`config.mk`:
```
export PLATFORM = ihp-sg13g2
export DESIGN_NAME = mem_port_arbiter
export DESIGN_NICKNAME = d
export VERILOG_FILES = /design/src/rtl/mem_port_arbiter.sv
export SDC_FILE = /design/constraint.sdc
export NUM_CORES = 1
export LEC_CHECK = 0
export BUFFER_PORTS_ARGS = -buffer_cell sg13g2_buf_2
export CORE_MARGIN = 20
export CORE_UTILIZATION = 45
export CTS_CLUSTER_SIZE = 7
export DETAILED_ROUTE_END_ITERATION = 10
export GPL_TIMING_DRIVEN = 0
export PLACE_DENSITY = 0.82
export SYNTH_ARGS = -nofsm -noshare
export SYNTH_HDL_FRONTEND = slang
export SYNTH_SLANG_ARGS = --single-unit
export TNS_END_PERCENT = 10
```
`constraint.sdc`:
```
create_clock -name clk -period 1.17 [get_ports clk]
set_input_delay 0 -clock clk [delete_from_list [all_inputs] [get_ports clk]]
set_output_delay 0 -clock clk [all_outputs]
set_load 0.005 [all_outputs]
```
`src/rtl/mem_port_arbiter.sv`:
```
// mem_port_arbiter: shares one single-port memory bus between instruction fetch
// and data access. Only one transaction is in flight at a time. MEM normally wins,
// but IF is forced through after STARVE_MAX consecutive MEM grants while it waits.
// A fetch killed by a branch flush still completes on the bus, and its response
// is swallowed.
module mem_port_arbiter #(
  parameter int ADDR_W     = 64,
  parameter int DATA_W     = 64,
  parameter int STARVE_MAX = 4
) (
  input  logic                clk,
  input  logic                rst,
  // fetch port
  input  logic                if_req,
  input  logic [ADDR_W-1:0]   if_addr,
  output logic                if_rvalid,
  output logic [DATA_W-1:0]   if_rdata,
  output logic                stall_if,
  input  logic                flush_if,
  // data port
  input  logic                mem_req,
  input  logic                mem_we,
  input  logic [ADDR_W-1:0]   mem_addr,
  input  logic [DATA_W-1:0]   mem_wdata,
  input  logic [DATA_W/8-1:0] mem_wstrb,
  output logic                mem_done,
  output logic [DATA_W-1:0]   mem_rdata,
  output logic                stall_mem,
  // bus
  output logic                bus_req,
  output logic                bus_we,
  output logic [ADDR_W-1:0]   bus_addr,
  output logic [DATA_W-1:0]   bus_wdata,
  output logic [DATA_W/8-1:0] bus_wstrb,
  input  logic                bus_gnt,
  input  logic                bus_rvalid,
  input  logic [DATA_W-1:0]   bus_rdata
);

  typedef enum logic [1:0] {S_IDLE, S_CMD, S_RESP} state_t;
  typedef enum logic {OWN_IF, OWN_MEM} owner_t;

  localparam int                CNT_W      = $clog2(STARVE_MAX + 1);
  localparam logic [CNT_W-1:0]  STARVE_LIM = CNT_W'(STARVE_MAX);

  state_t           state, state_next;
  owner_t           owner;
  logic             drop, drop_next;
  logic [CNT_W-1:0] starve_cnt, starve_next;
  logic             grant_mem, grant_if;
  logic             resp_fire;

  // Next-state, arbitration decision, drop flag and starvation counter update.
  always_comb begin
    // NOTE: every signal written here gets a default first, so no path leaves
    // one unassigned and no latch is inferred.
    state_next  = state;
    drop_next   = drop;
    starve_next = starve_cnt;
    grant_mem   = 1'b0;
    grant_if    = 1'b0;
    unique case (state)
      S_IDLE: begin
        if (mem_req && (starve_cnt < STARVE_LIM || !if_req)) begin
          grant_mem  = 1'b1;
          state_next = S_CMD;
          if (if_req && starve_cnt < STARVE_LIM) starve_next = starve_cnt + 1'b1;
        end else if (if_req && !flush_if) begin
          grant_if    = 1'b1;
          state_next  = S_CMD;
          starve_next = '0;
        end
      end
      S_CMD: begin
        if (bus_gnt) state_next = S_RESP;
        if (flush_if && owner == OWN_IF) drop_next = 1'b1;
      end
      S_RESP: begin
        if (bus_rvalid) begin
          state_next = S_IDLE;
          drop_next  = 1'b0;
        end else if (flush_if && owner == OWN_IF) begin
          drop_next = 1'b1;
        end
      end
      default: state_next = S_IDLE;
    endcase
  end

  // State, ownership and registered command fields; command is latched on grant
  // and held untouched through CMD and RESP.
  always_ff @(posedge clk) begin
    // NOTE: non-blocking assignments for all state so every flop samples the
    // pre-edge values regardless of statement order.
    if (rst) begin
      state      <= S_IDLE;
      owner      <= OWN_IF;
      drop       <= 1'b0;
      starve_cnt <= '0;
      bus_we     <= 1'b0;
      bus_addr   <= '0;
      bus_wdata  <= '0;
      bus_wstrb  <= '0;
    end else begin
      state      <= state_next;
      drop       <= drop_next;
      starve_cnt <= starve_next;
      if (grant_mem) begin
        owner     <= OWN_MEM;
        bus_we    <= mem_we;
        bus_addr  <= mem_addr;
        bus_wdata <= mem_wdata;
        bus_wstrb <= mem_wstrb;
      end else if (grant_if) begin
        owner     <= OWN_IF;
        bus_we    <= 1'b0;
        bus_addr  <= if_addr;
        bus_wdata <= '0;
        bus_wstrb <= '0;
      end
    end
  end

  // Response routing and stall requests; a flush landing with the response kills it.
  assign bus_req   = (state == S_CMD);
  assign resp_fire = (state == S_RESP) && bus_rvalid;
  assign mem_done  = resp_fire && (owner == OWN_MEM);
  assign if_rvalid = resp_fire && (owner == OWN_IF) && !drop && !flush_if;
  assign mem_rdata = mem_done  ? bus_rdata : '0;
  assign if_rdata  = if_rvalid ? bus_rdata : '0;
  assign stall_if  = if_req  && !if_rvalid;
  assign stall_mem = mem_req && !mem_done;

  // A response is only legal while one is outstanding.
  rvalid_in_resp: assert property (@(posedge clk) disable iff (rst)
    bus_rvalid |-> state == S_RESP)
    else $error("bus_rvalid outside RESP");

endmodule

```
# Word level (Yosys, flattened, before mapping)
# Cells that the tools add are included.
# word_totals
register_bits,144
in_bits,272
# op_classes
add_sub_neg,1
n_lt_le_gt_ge,1
eq_ne,6
n_mux,27
n_bitwise,1
reduce_logical,23
# op_table
operator,count
$mux 64,6
$mux 8,2
$logic_and 1x1->1,11
$mux 1,10
$mux 3,3
$mux 2,4
$pmux 2 s3,1
$reduce_and 3->1,2
$reduce_bool 2->1,3
$logic_not 1->1,5
$ne 2x1->1 const B,2
$add 3x1->3 const B,1
$lt 3x3->1 const B,1
$ne 3x3->1 const B,1
$eq 2x1->1 const B,1
$eq 2x2->1 const B,1
$logic_not 2->1,1
$ne 2x2->1 const B,1
$pmux 1 s2,1
$logic_or 1x1->1,1
$not 1->1,1

# Depth between registers and ports, before layout
# Gate-level depths: netlist of run 1.
# depth
word_depth,7
ltp_mapped,8
depth_no_buf,4

# Least setup slack after synthesis of run 1
# Ideal clock, no wire load.
# synth_path
path_type,reg-to-reg
start,register state[1]
end,register bus_addr[59]
setup_ps,138
t_arrival_ps,879
t_required_ps,1032
setup_slack_ps,153
path_stages_with_launch,9
path_buffers,4
synth_period_minus_slack_ps,1017
path_cell_list,dfrbpq_1 buf_8 nor2_2 and3_1 buf_8 buf_16 buf_8 a21oi_1 a221oi_1
# synth_between
elab_chain_cells,3
# synth_rtl
item,line_no,text
start: declaration,46,"state_t state, state_next;"
start signal: assignment,105,state <= state_next;
$logic_not 2->1 *,62,unique case (state)
$mux 1,62,
$mux 64 or $reduce_bool 2->1 (tied branches),n/a,
end signal: assignment,111,bus_addr <= mem_addr;
end signal: assignment,117,bus_addr <= if_addr;
end: declaration,32,"output logic [ADDR_W-1:0] bus_addr,"
# Every way passes the cells marked *; elsewhere a longest branch is shown, timed or not.
# A chain may end at the register's enable or synchronous reset.

# Worst setup path after layout of run 1
# layout_path
start,register state[0]
end,output if_rdata[23]
# layout_between
elab_chain_cells,6
# layout_rtl
item,line_no,text
$eq 2x2->1,126,assign resp_fire = (state == S_RESP) && bus_rvalid;
$logic_and 1x1->1,126,
$logic_and 1x1->1 (3 in series),128,assign if_rvalid = resp_fire && (owner == OWN_IF) && !drop && !flush_if;
$mux 64,130,assign if_rdata = if_rvalid ? bus_rdata : '0;
end: declaration,17,"output logic [DATA_W-1:0] if_rdata,"
# Every way passes these cells.

==> results.txt, run 1 <==
The flow ran to the end, but the final reports show violations. The checks that failed: fanout limit, setup timing. The run gives 12,900 as the total via count after detailed routing. Traced cell by cell, the critical path runs through buf_8, nor2b_2, nand2_2, nor4_2, buf_4, buf_16, buf_16, buf_16, and2_2, buf_8. Cell family contributing the most delay on the critical path: buffers and inverters. The utilization after layout is 0.918, and the well-tap cell count is 0.

The critical path in this run is classified as register to output pin. Port buffering added 540 buffers. Setup violations remaining at the end of the flow were counted as 253. The startpoint identified for the worst register-to-register timing path is state[1]. The run gives 0.200 as the overall track demand over capacity in global routing. The floorplan row count was 45; the relative slew slack was 0.885. By area, the combinational part of the netlist is dominated by simple AND/OR/NAND/NOR gates. The largest voltage drop on the vdd net was 23.8 mV.

For the final wirelength, the log shows 81,900 um. Worst setup path startpoint: state[0]. The tools report the total count of hold-check failures in the final report as 0. Power spread over the standard cell area amounts to 599 mW/mm^2.

Cell type with the highest occurrence count on the critical path: buf_16. The logs give 102,000 um for the first-pass GRT wire length and 45,800 um for the half-perimeter wire length after detailed placement. For the pin with the worst max-slew slack, the measured transition is 0.289 ns. Setup repair after global routing could not meet its margin everywhere. The share of cells above drive strength 1 was 0.408. Number of max-fanout violations in the final report: 1.

The die covers 0.0469 sq mm. The average wire length per cell after detail routing is 42.4 um. Counting along the longest clock path gives a buffer depth of 3. The floorplan die height works out to 217 um.

The sequential fraction of the synthesis area was 0.503; the number of synthesized register bits was 144. The startpoint identified for the worst hold timing path is if_req. Summing all non-filler instances in the final layout gives an area of 0.0275 sq mm.

The slowest stage of the critical path is the dfrbpq_1 cell. The maximum clock skew at final layout was 0.00999 ns. Post-synthesis cell type count: 29. Synthesis produced 884 cells.

Area added between synthesis and finish: 96.3%. The critical path contains buffers and inverters numbering 6 combined. The highest achievable clock rate is 0.674 GHz. Critical path launch point type: a register. Share of the cycle needed by the critical path after routing: 1.27. The tools report the instance area after placement as 0.0205 sq mm. Most frequently used flop master after synthesis: dfrbpq_1.

Summing every instance area after synthesis gives 0.0140 sq mm. Die span in x: 217 um. Clock-pin slew on the worst setup and hold paths: 0.03 ns. After detailed routing, the number of vias per cell comes to 6.66. The fraction of post-synthesis cell area in the top cell type by area was 0.503; the per-instance average area after synthesis was 15.9 sq um.

The CTS root buffer was buf_8. The tightest hold path in the finished design has a slack of 0.0379 ns. The H-tree depth is 5. The tools report the type of element capturing the critical path as an output pin. The synthesized-area fraction occupied by ao, oa, aoi and oai cells was 0.163; the initial antenna violation count was 0. The area share of and/or/nand/nor cells after synthesis is 0.224, and the later-pin clock latency in the skew report is 0.38 ns. The tools report the number of warnings reported in the yosys synthesis log as 1. The multiplexer share of the synthesized area is 0, and the largest fanout on the critical path is 8. The total overflow left after global routing is 0. DRC violation total after the first TritonRoute iteration: 1,626. After detailed routing, the number of remaining DRC violations is 0.

During I/O placement, the number of pins put on the boundary was 542. The maximum single-stage delay on the critical path was 0.18 ns; the overall power after layout was 16.5 mW. Data on the critical path arrives at its endpoint at 1.48 ns. After floorplanning, the core was sized to cover 0.0300 sq mm. The largest area contributor in the synthesized netlist was dfrbpq_1. The final critical-path required period was 1.48 ns; the first-pass detailed-route iteration total was 5. The max-capacitance violation count is 0, and the setup TNS is -37.31 ns.

The number of antenna diodes in the final layout is 0. The run gives 0 as the remaining number of nets flagged by the antenna check after routing. At the worst endpoint, the required time is 1.17 ns. The worst register-to-register path has a setup slack of -0.30 ns.

The run gives 0.733 as the placer's final routability congestion estimate. Entering global routing, the biggest net connects 17 pins. Counting the buffers created by CTS gives 49. Summed over all cells, the static leakage comes to 543 nW.

The number of sinks driven by the clock tree came out at 144. Starting utilization of the core area: 0.468. The logs give 0 for the final max-slew violation count and 2,189 for the post-layout net count. The class of the tightest hold or removal check was input pin to register.

The number of global-route vias before repair is 11,400. The synthesized-area fraction occupied by xor and xnor cells is 0. TritonCTS built the clock tree. Ranked by total cell area, the synthesized netlist is headed by dfrbpq_1, a21oi_1, and2_1. The final worst-path setup slack is -0.313 ns.
==> Yosys cell counts (5+ instances only) <==
| library cell | n |
|---|---|
| a21oi_1 | 143 |
| a221oi_1 | 62 |
| and2_1 | 129 |
| buf_1 | 33 |
| buf_2 | 21 |
| buf_4 | 7 |
| buf_8 | 25 |
| dfrbpq_1 | 144 |
| inv_1 | 66 |
| nand2_1 | 142 |
| nand3_1 | 74 |
| nor2_1 | 5 |
| nor2b_1 | 7 |
| o21ai_1 | 6 |
==> layout by cell type, fill, tap and decap left out, drive strengths merged <==
cell type and instances:
a221oi 62, nand2b 2, a22oi 2, nand2 142, nor2b 8, buf 769, nand3 74, or3 1
nor4 2, tiehi 144, inv 82, or4 1, nor2 6, nand4 1, and2 129, dfrbpq 144
nor3 2, or2 2, dlygate4sd3 206, o21ai 6, and3 2, a21oi 143, a21o 1
==> tightest hold or removal path: stages <==
cell,delay [ns]
buf_2,0.08
nand2b_1,0.07
nor3_1,0.08
a22oi_1,0.08
a21oi_1,0.06
==> cells by family after synthesis <==
logic type / Yosys count
DFF: 144
other: 1
buffers and inverters: 153
and+or+nand+nor: 372
AOI/OAI and AO/OA: 214
==> power breakdown <==
part	switching (mW)	internal [mW]
sequential	0.195	7.16
clock	2.07	4.10
combinational	1.40	1.55
==> metal layers <==
layer   up-vias  global-route usage  routed length, um
Metal1     5052                   -                  -
Metal2     6174               0.506              35800
Metal3     1567               0.272              31500
Metal4       62              0.0516              14100
Metal5        -             0.00300                492
==> layout make-up <==
type / count / area, sq um
flip-flops and latches: 144 / 7060
clock inverters: 16 / 87.1
fillers: 659 / 2440
inverters: 66 / 359
tie cells: 144 / 1050
plain buffers: 85 / 1440
multi-input cells: 586 / 5740
repair buffers: 841 / 10300
clock buffers: 49 / 1500
==> final timing paths <==
check / endpoint / depth (start not counted)
min reg2reg: bus_addr[62] / 2
max reg2reg: bus_addr[33] / 10
min: bus_addr[62] / 5
max: if_rdata[23] / 10
==> flip-flops by register name, indices dropped and copies added (netlist names) <==
register    flops
bus_addr       64
bus_wdata      64
bus_wstrb       8
starve_cnt      3
state           2
bus_we          1
drop            1
owner           1
==> what timing repair did <==
item / in CTS / in global routing
setup buffers: 9 / 5
pin swaps: 72 / 71
resized for setup: 151 / 137
hold buffers: 206 / 0
endpoints found under the hold margin: 143 / 0
setup endpoints to repair: 270 / 269
==> metrics by stage <==
step / cells / setup WS (ns)
2_1_floorplan: 1027 / 0.153
3_3_place_gp: 1567 / -0.0109
3_5_place_dp: 1648 / -0.815
4_1_cts: 1926 / -0.256
5_1_grt: 1931 / -0.385
6_report: 1931 / -0.313
Power figures use the tool's default switching activity.
==> inputs of run 2 (changes only) <==
--- a/config.mk
+++ b/config.mk
@@ -7,11 +7,11 @@
 export LEC_CHECK = 0
 export BUFFER_PORTS_ARGS = -buffer_cell sg13g2_buf_2
 export CORE_MARGIN = 20
-export CORE_UTILIZATION = 45
+export CORE_UTILIZATION = 49
 export CTS_CLUSTER_SIZE = 7
 export DETAILED_ROUTE_END_ITERATION = 10
 export GPL_TIMING_DRIVEN = 0
-export PLACE_DENSITY = 0.82
+export PLACE_DENSITY = 0.95
 export SYNTH_ARGS = -nofsm -noshare
 export SYNTH_HDL_FRONTEND = slang
 export SYNTH_SLANG_ARGS = --single-unit
==> constraint.sdc (replaced) <==
create_clock -name clk -period 1.75 [get_ports clk]
set_input_delay 0 -clock clk [delete_from_list [all_inputs] [get_ports clk]]
set_output_delay 0 -clock clk [all_outputs]
set_load 0.005 [all_outputs]
==> run 2 against run 1 <==
- the run ends with fanout limit unresolved
- wire length rose by 1.4%
- combinational power fell by 41%
- global-route usage rose by 3.3 points
- non-clock buffer count fell by 7
- clock power fell by 32%
- critical path depth rose by 1
- critical path type is now register to register
- largest power group unchanged
==> results.txt, run 2 (synthesis results as in run 1) <==
The flow ran to the end, but the final reports show violations. The final reports fail on fanout limit. The share of the cycle needed by the critical path after routing is 0.983, and the post-layout net count is 2,182. The first-pass GRT wire length was 110,000 um. The quantity of I/O buffers inserted on ports is 540.

The area of the die is 0.0437 sq mm, and the total CTS buffers is 49. The first-pass detailed-route iteration total was 6. The number of sinks driven by the clock tree was 144. The initialized floorplan defines 44 standard-cell rows. The worst setup path is captured at a register. The run gives 1 as the number of max-fanout violations in the final report. Class of the tightest hold or removal check: input pin to register. The highest achievable clock rate came out at 0.582 GHz. Setup repair after global routing could not meet its margin everywhere. Max-cap violations in this run came to 0. The placeable core area was 0.0281 sq mm; the arrival time at the worst endpoint was 1.92 ns.

STA classifies the critical path startpoint as a register. In the final layout, the registers with the most flip-flops are bus_addr: 64 flops, bus_wdata: 64 flops, bus_wstrb: 8 flops. Leakage component of the power: 479 nW. The logs give 0.233 for the overall track demand over capacity in global routing and 0.0113 ns for the maximum clock skew at final layout. The later-pin clock latency in the skew report was 0.38 ns; the via-per-instance ratio was 6.80.

The total congestion overflow after global routing is 0. For the final routed DRC violation total, the log shows 0. Adding up every negative setup slack in the final design gives 0 ns.

The amount of wire on Metal3 after detailed routing was 31,400 um. Across the VDD grid, the largest voltage drop is 8.71 mV. Wires add up to 83,000 um.

The root buffer cell chosen for the clock tree is buf_8. The tools report the pin count of the biggest net entering global routing as 17. The final critical-path required period was 1.72 ns. The final max-slew violation count is 0, and the slew at the pin with the worst max-slew slack is 0.278 ns. Once routing completed, OpenROAD measured the worst setup slack at 0.0304 ns.

The placed instances occupy a cell area of 0.0205 sq mm. Dividing total power by cell area gives a power density of 425 mW/mm^2. The routed layout has 13,100 vias. The share of cells above drive strength 1 came out at 0.352. In this run the worst path has a maximum fanout of 8. 542 I/O pins were placed. In this run the remaining antenna-violating nets after routing total 0.

In this run the deepest clock path goes through 3 buffers. After detailed routing, the Metal4 layer carries 18,300 um of wire. The average wire length per cell after detail routing works out to 43.1 um. The number of global-route vias before repair was 11,900; the clock-pin slew on the worst setup and hold paths was 0.03 ns. After the first detailed-routing iteration, the DRC count stood at 1,745. The utilization after layout is 0.914. Setup violations remaining at the end of the flow were counted as 0. The run gives 0 as the total count of hold-check failures in the final report. Once detailed placement completed, the half-perimeter wirelength came to 46,300 um. The initial antenna violation count was 1; the floorplan die height was 209 um. TritonCTS built the clock tree. For the final hold slack, the log shows 0.0977 ns. The logs give 0.889 for the relative slew slack and 5 for the H-tree depth. The run gives 1.95 ns as the required time of the critical path.

The design received a total of 0 well taps at floorplan. The die is 209 um wide. The starting utilization of the core area was 0.499; the placer's final routability congestion estimate was 0.728. The area added between synthesis and finish came out at 83.2%. Most common library cell in the layout ignoring fill and taps: buf_2. Finished layout cell area: 0.0257 sq mm. The library cells used most frequently in the layout, excluding fill and tap cells, are buf_2, dlygate4sd3_1, dfrbpq_1, tiehi. The run gives 32,600 um as the Metal2 layer wirelength in the final routing. Critical path start-end classification: register to register.

Timing analysis after detailed placement gives a worst setup slack of -0.214 ns.
## run 2: cell types whose count changed in the layout (fill, tap and decap cells not counted), moves of 6 or more
cell     delta
a21oi_1    +35
buf_1      +34
a21oi_2    -35
buf_2      +20
buf_8      -32
nand2_2    -28
buf_4       -6
buf_16     -26
nand2_1    +28
## run 2: where the power goes
group          switching [mW]  internal (mW)
sequential              0.145           4.78
combinational           0.913          0.841
clock                    1.48           2.74
total                    2.54           8.37
## run 2: per-stage QoR
step                      cells  total power, mW
after floorplan            1027             5.42
after global placement     1567             5.99
after detailed placement   1648             6.11
after CTS                  1922             10.4
after global routing       1925             11.1
final                      1925             10.9
## run 2: layout make-up
class                   count  area, sq um
diodes                      1         5.44
plain buffers              87         1170
clock buffers              49         1500
clock inverters            16         87.1
fillers                   660         2420
inverters                  66          359
multi-input cells         586         5450
flip-flops and latches    144         7050
tie cells                 144         1050
repair buffers            832         9010
## run 2: repair_timing
item	CTS	global route
endpoints found under the setup margin	166	130
hold buffers	209	0
resized for setup	15	26
setup buffers	0	2
hold endpoints to repair	143	0
cloned	0	0
pin swaps	0	5
## run 2: path summary, 6_finish.rpt
path,slack [ns],to,from,cells past startpoint
worst max-delay path,0.03,bus_addr[26],state[1],11
worst max register to register,0.03,bus_addr[26],state[1],11
worst min register to register,0.31,bus_wdata[55],bus_wdata[55],2
worst min-delay path,0.1,starve_cnt[2],rst,3
## run 2: routing by layer
metal / up-vias / GRT usage / part of all wire
Metal3: 1857 / 0.304 / 0.38
Metal4: 128 / 0.105 / 0.22
Metal2: 6068 / 0.562 / 0.39
Metal1: 5029 / - / -
Metal5: - / 0.00410 / 0.0092
## run 2: critical path, stage by stage, from the launching register on
cell and delay [ns]:
dfrbpq_1 0.19, buf_8 0.08, buf_4 0.09, nor2_2 0.12, and3_1 0.17, buf_8 0.09
buf_16 0.07, buf_4 0.16, buf_8 0.11, buf_2 0.14, a21oi_1 0.10, a221oi_1 0.24
==> inputs of run 3 (changes only) <==
--- a/config.mk
+++ b/config.mk
@@ -6,7 +6,7 @@
 export NUM_CORES = 1
 export LEC_CHECK = 0
 export BUFFER_PORTS_ARGS = -buffer_cell sg13g2_buf_2
-export CORE_MARGIN = 20
+export CORE_MARGIN = 17
 export CORE_UTILIZATION = 49
 export CTS_CLUSTER_SIZE = 7
 export DETAILED_ROUTE_END_ITERATION = 10
==> run 3 against run 2 <==
- worst setup slack worse by 0.0071 ns
- wire length shrank 0.54%
- utilization up 0.31 points
- fmax decreased by 0.41%
- sequential power about the same
- critical path depth shrank 1
- critical path type unchanged
- clock power is essentially flat
- clock-buffer cell count is the same
- the run still ends with fanout limit unresolved
- register-to-register slack barely moved
- largest power group unchanged
==> results.txt, run 3 (synthesis results as in run 1) <==
0 antenna diodes ended up in the layout. The DRC violation total after the first TritonRoute iteration is 1,852, and the number of max-fanout violations in the final report is 1. Clock tree synthesis found a total of 144 sinks. The register share of total power came out at 0.452.

The internal power of the cells totals 8.37 mW. The wire length on Metal4 was 18,800 um. Class of the tightest hold or removal check: input pin to register. Summed over all nets, the half-perimeter wirelength after detailed placement is 44,000 um.

For the worst setup path, the data arrival time is 1.91 ns. The clock-pin slew on the worst setup and hold paths is 0.03 ns. For the pin with the worst max-slew slack, the measured transition is 0.347 ns. For the total CTS buffers, the log shows 49.

Setup violations remaining at the end of the flow were counted as 0. For the final routed DRC violation total, the log shows 0. In the layout the commonest cells are buf_2, dlygate4sd3_1, dfrbpq_1, tiehi, nand2_1. The run gives 0.862 as the relative slew slack. For the worst setup path, the data required time is 1.94 ns.

The tools report the type of element capturing the critical path as a register. The maximum single-stage delay on the critical path was 0.25 ns. At the later pin of the worst-skew pair, clock insertion delay measures 0.38 ns. The run gives 12,000 as the number of global-route vias before repair. The run gives 0 as the total count of hold-check failures in the final report. Share of total power consumed by net switching: 0.233. The share of cells above drive strength 1 is 0.352, and the buffers plus inverters on the worst setup path is 6. Grouping stages by cell kind, the critical path spends the most delay in buffers and inverters.

For the overall track demand over capacity in global routing, the log shows 0.246. The final reports fail on fanout limit. The clock passes through at most 3 buffers.

The via-per-instance ratio works out to 6.76. Across the VDD grid, the largest voltage drop is 10.6 mV. The flow inserted 0 tap cells. The average wire length per cell after detail routing came out at 42.9 um. The analysis attributes to cell leakage a power of 468 nW. For the setup TNS, the log shows 0 ns.

During placement, the flow inserted port buffers numbering 540. TritonCTS built the clock tree. Post-layout net count: 2,183. Entering global routing, the biggest net connects 17 pins.

On the final layout, the worst clock skew is 0.0144 ns. The layout has 667 filler cells. The cell type with the highest occurrence count on the critical path was buf_4.

Critical path start-end classification: register to register. After floorplanning, the core was divided into 44 placement rows. At the end of routability-driven placement, the weighted congestion stood at 0.680.

The largest fanout on the critical path is 8. The analysis attributes to net switching a power of 2.54 mW. The run gives 0.163 as the part of the total power dissipated in combinational logic. Based on the critical path, the design can be clocked at up to 0.579 GHz. The amount of wire on Metal3 after detailed routing is 30,800 um. The tools report the max-capacitance violation count as 0.

The portion of total power attributed to the clock network is 0.386, and the total via count after detailed routing is 13,000. The die is 203 um wide. The minimum setup slack among reg-to-reg paths was 0.02 ns. Wires add up to 82,500 um. The CTS root buffer is buf_8. The critical path goes through buf_8, buf_4, nor2_2, nand2_1, buf_4, buf_4, buf_1, buf_1, a21oi_1, a221oi_1. The run finished, with violations left.

The die is 203 um tall. The final max-slew violation count came out at 0. In the final routing, the length of wire on Metal2 measures 32,300 um. Pin placement for this block handled 542 I/O pins.

Before antenna repair, the detailed router went through 5 iterations. The total instance count after detailed placement is 1,647, and the power per cell area is 425 mW/mm^2. The initial antenna violation count is 0, and the first-pass GRT wire length is 109,000 um.

The tools report the starting utilization of the core area as 0.500. The most common library cell in the layout ignoring fill and taps is buf_2. In the final layout, the registers with the most flip-flops are bus_addr: 64 flops, bus_wdata: 64 flops, bus_wstrb: 8 flops. Compared with the post-synthesis result, the final layout area differs by 83.3%. The smallest clock period supported by the final layout is computed as 1.73 ns. The detail route stage leaves a number of antenna-violating nets equal to 0. The tightest hold path in the finished design has a slack of 0.141 ns.

The placeable core area is 0.0280 sq mm. Number of non-filler instances in the completed layout: 1,925. The slowest stage of the critical path is the a221oi_1 cell. The worst setup path is launched from a register.

The floorplan step defined a die boundary enclosing 0.0413 sq mm. The total congestion overflow after global routing came out at 0. The overall power after layout was 10.9 mW; the share of the cycle needed by the critical path after routing was 0.987. The H-tree depth was 5.
==> run 3: layout make-up <==
class / count / area [sq um] / share of cell area
repair buffers: 833 / 9020 / 0.351
flip-flops and latches: 144 / 7050 / 0.275
multi-input cells: 586 / 5450 / 0.212
clock buffers: 49 / 1500 / 0.0585
plain buffers: 87 / 1180 / 0.0458
tie cells: 144 / 1050 / 0.0407
inverters: 66 / 359 / 0.0140
clock inverters: 16 / 87.1 / 0.00339
==> run 3: final timing paths <==
check,from,end,depth (start not counted)
min reg2reg,bus_wdata[53],bus_wdata[53],2
min,rst,bus_addr[21],3
max reg2reg,state[1],bus_addr[33],10
max,state[1],bus_addr[33],10
==> run 3: routing by layer <==
layer	vias to the layer above	track usage	share of wire
Metal2	6073	0.584	0.39
Metal3	1784	0.319	0.37
Metal5	-	0.000757	0.0072
Metal4	116	0.127	0.23
Metal1	5035	-	-
==> run 3: per-stage QoR <==
stage,instance area (sq um),utilization,worst slack [ns]
4_1_cts,25600,0.912,0.00915
2_1_floorplan,15100,-,0.733
3_5_place_dp,20500,0.733,-0.261
5_1_grt,25700,0.917,-0.0471
3_3_place_gp,20000,0.712,0.510
6_report,25700,0.917,0.0233
==> run 3: repair_timing <==
action,in CTS,in global routing
setup buffers,0,4
hold endpoints to repair,142,0
pin swaps,0,8
hold buffers,208,0
endpoints found under the setup margin,161,155
gates resized for setup,13,30
==> run 3: power by group through the flow <==
stage | clock network [mW] | logic (mW) | registers (mW)
2_1_floorplan | 0 | 0.525 | 4.90
3_3_place_gp | 0 | 1.10 | 4.90
3_5_place_dp | 0 | 1.19 | 4.91
4_1_cts | 3.98 | 1.52 | 4.88
5_1_grt | 4.28 | 1.83 | 4.94
6_report | 4.21 | 1.78 | 4.93
==> run 3: tightest hold or removal path: stages <==
cell and delay [ns]:
buf_1 0.21, buf_1 0.16, a221oi_1 0.07
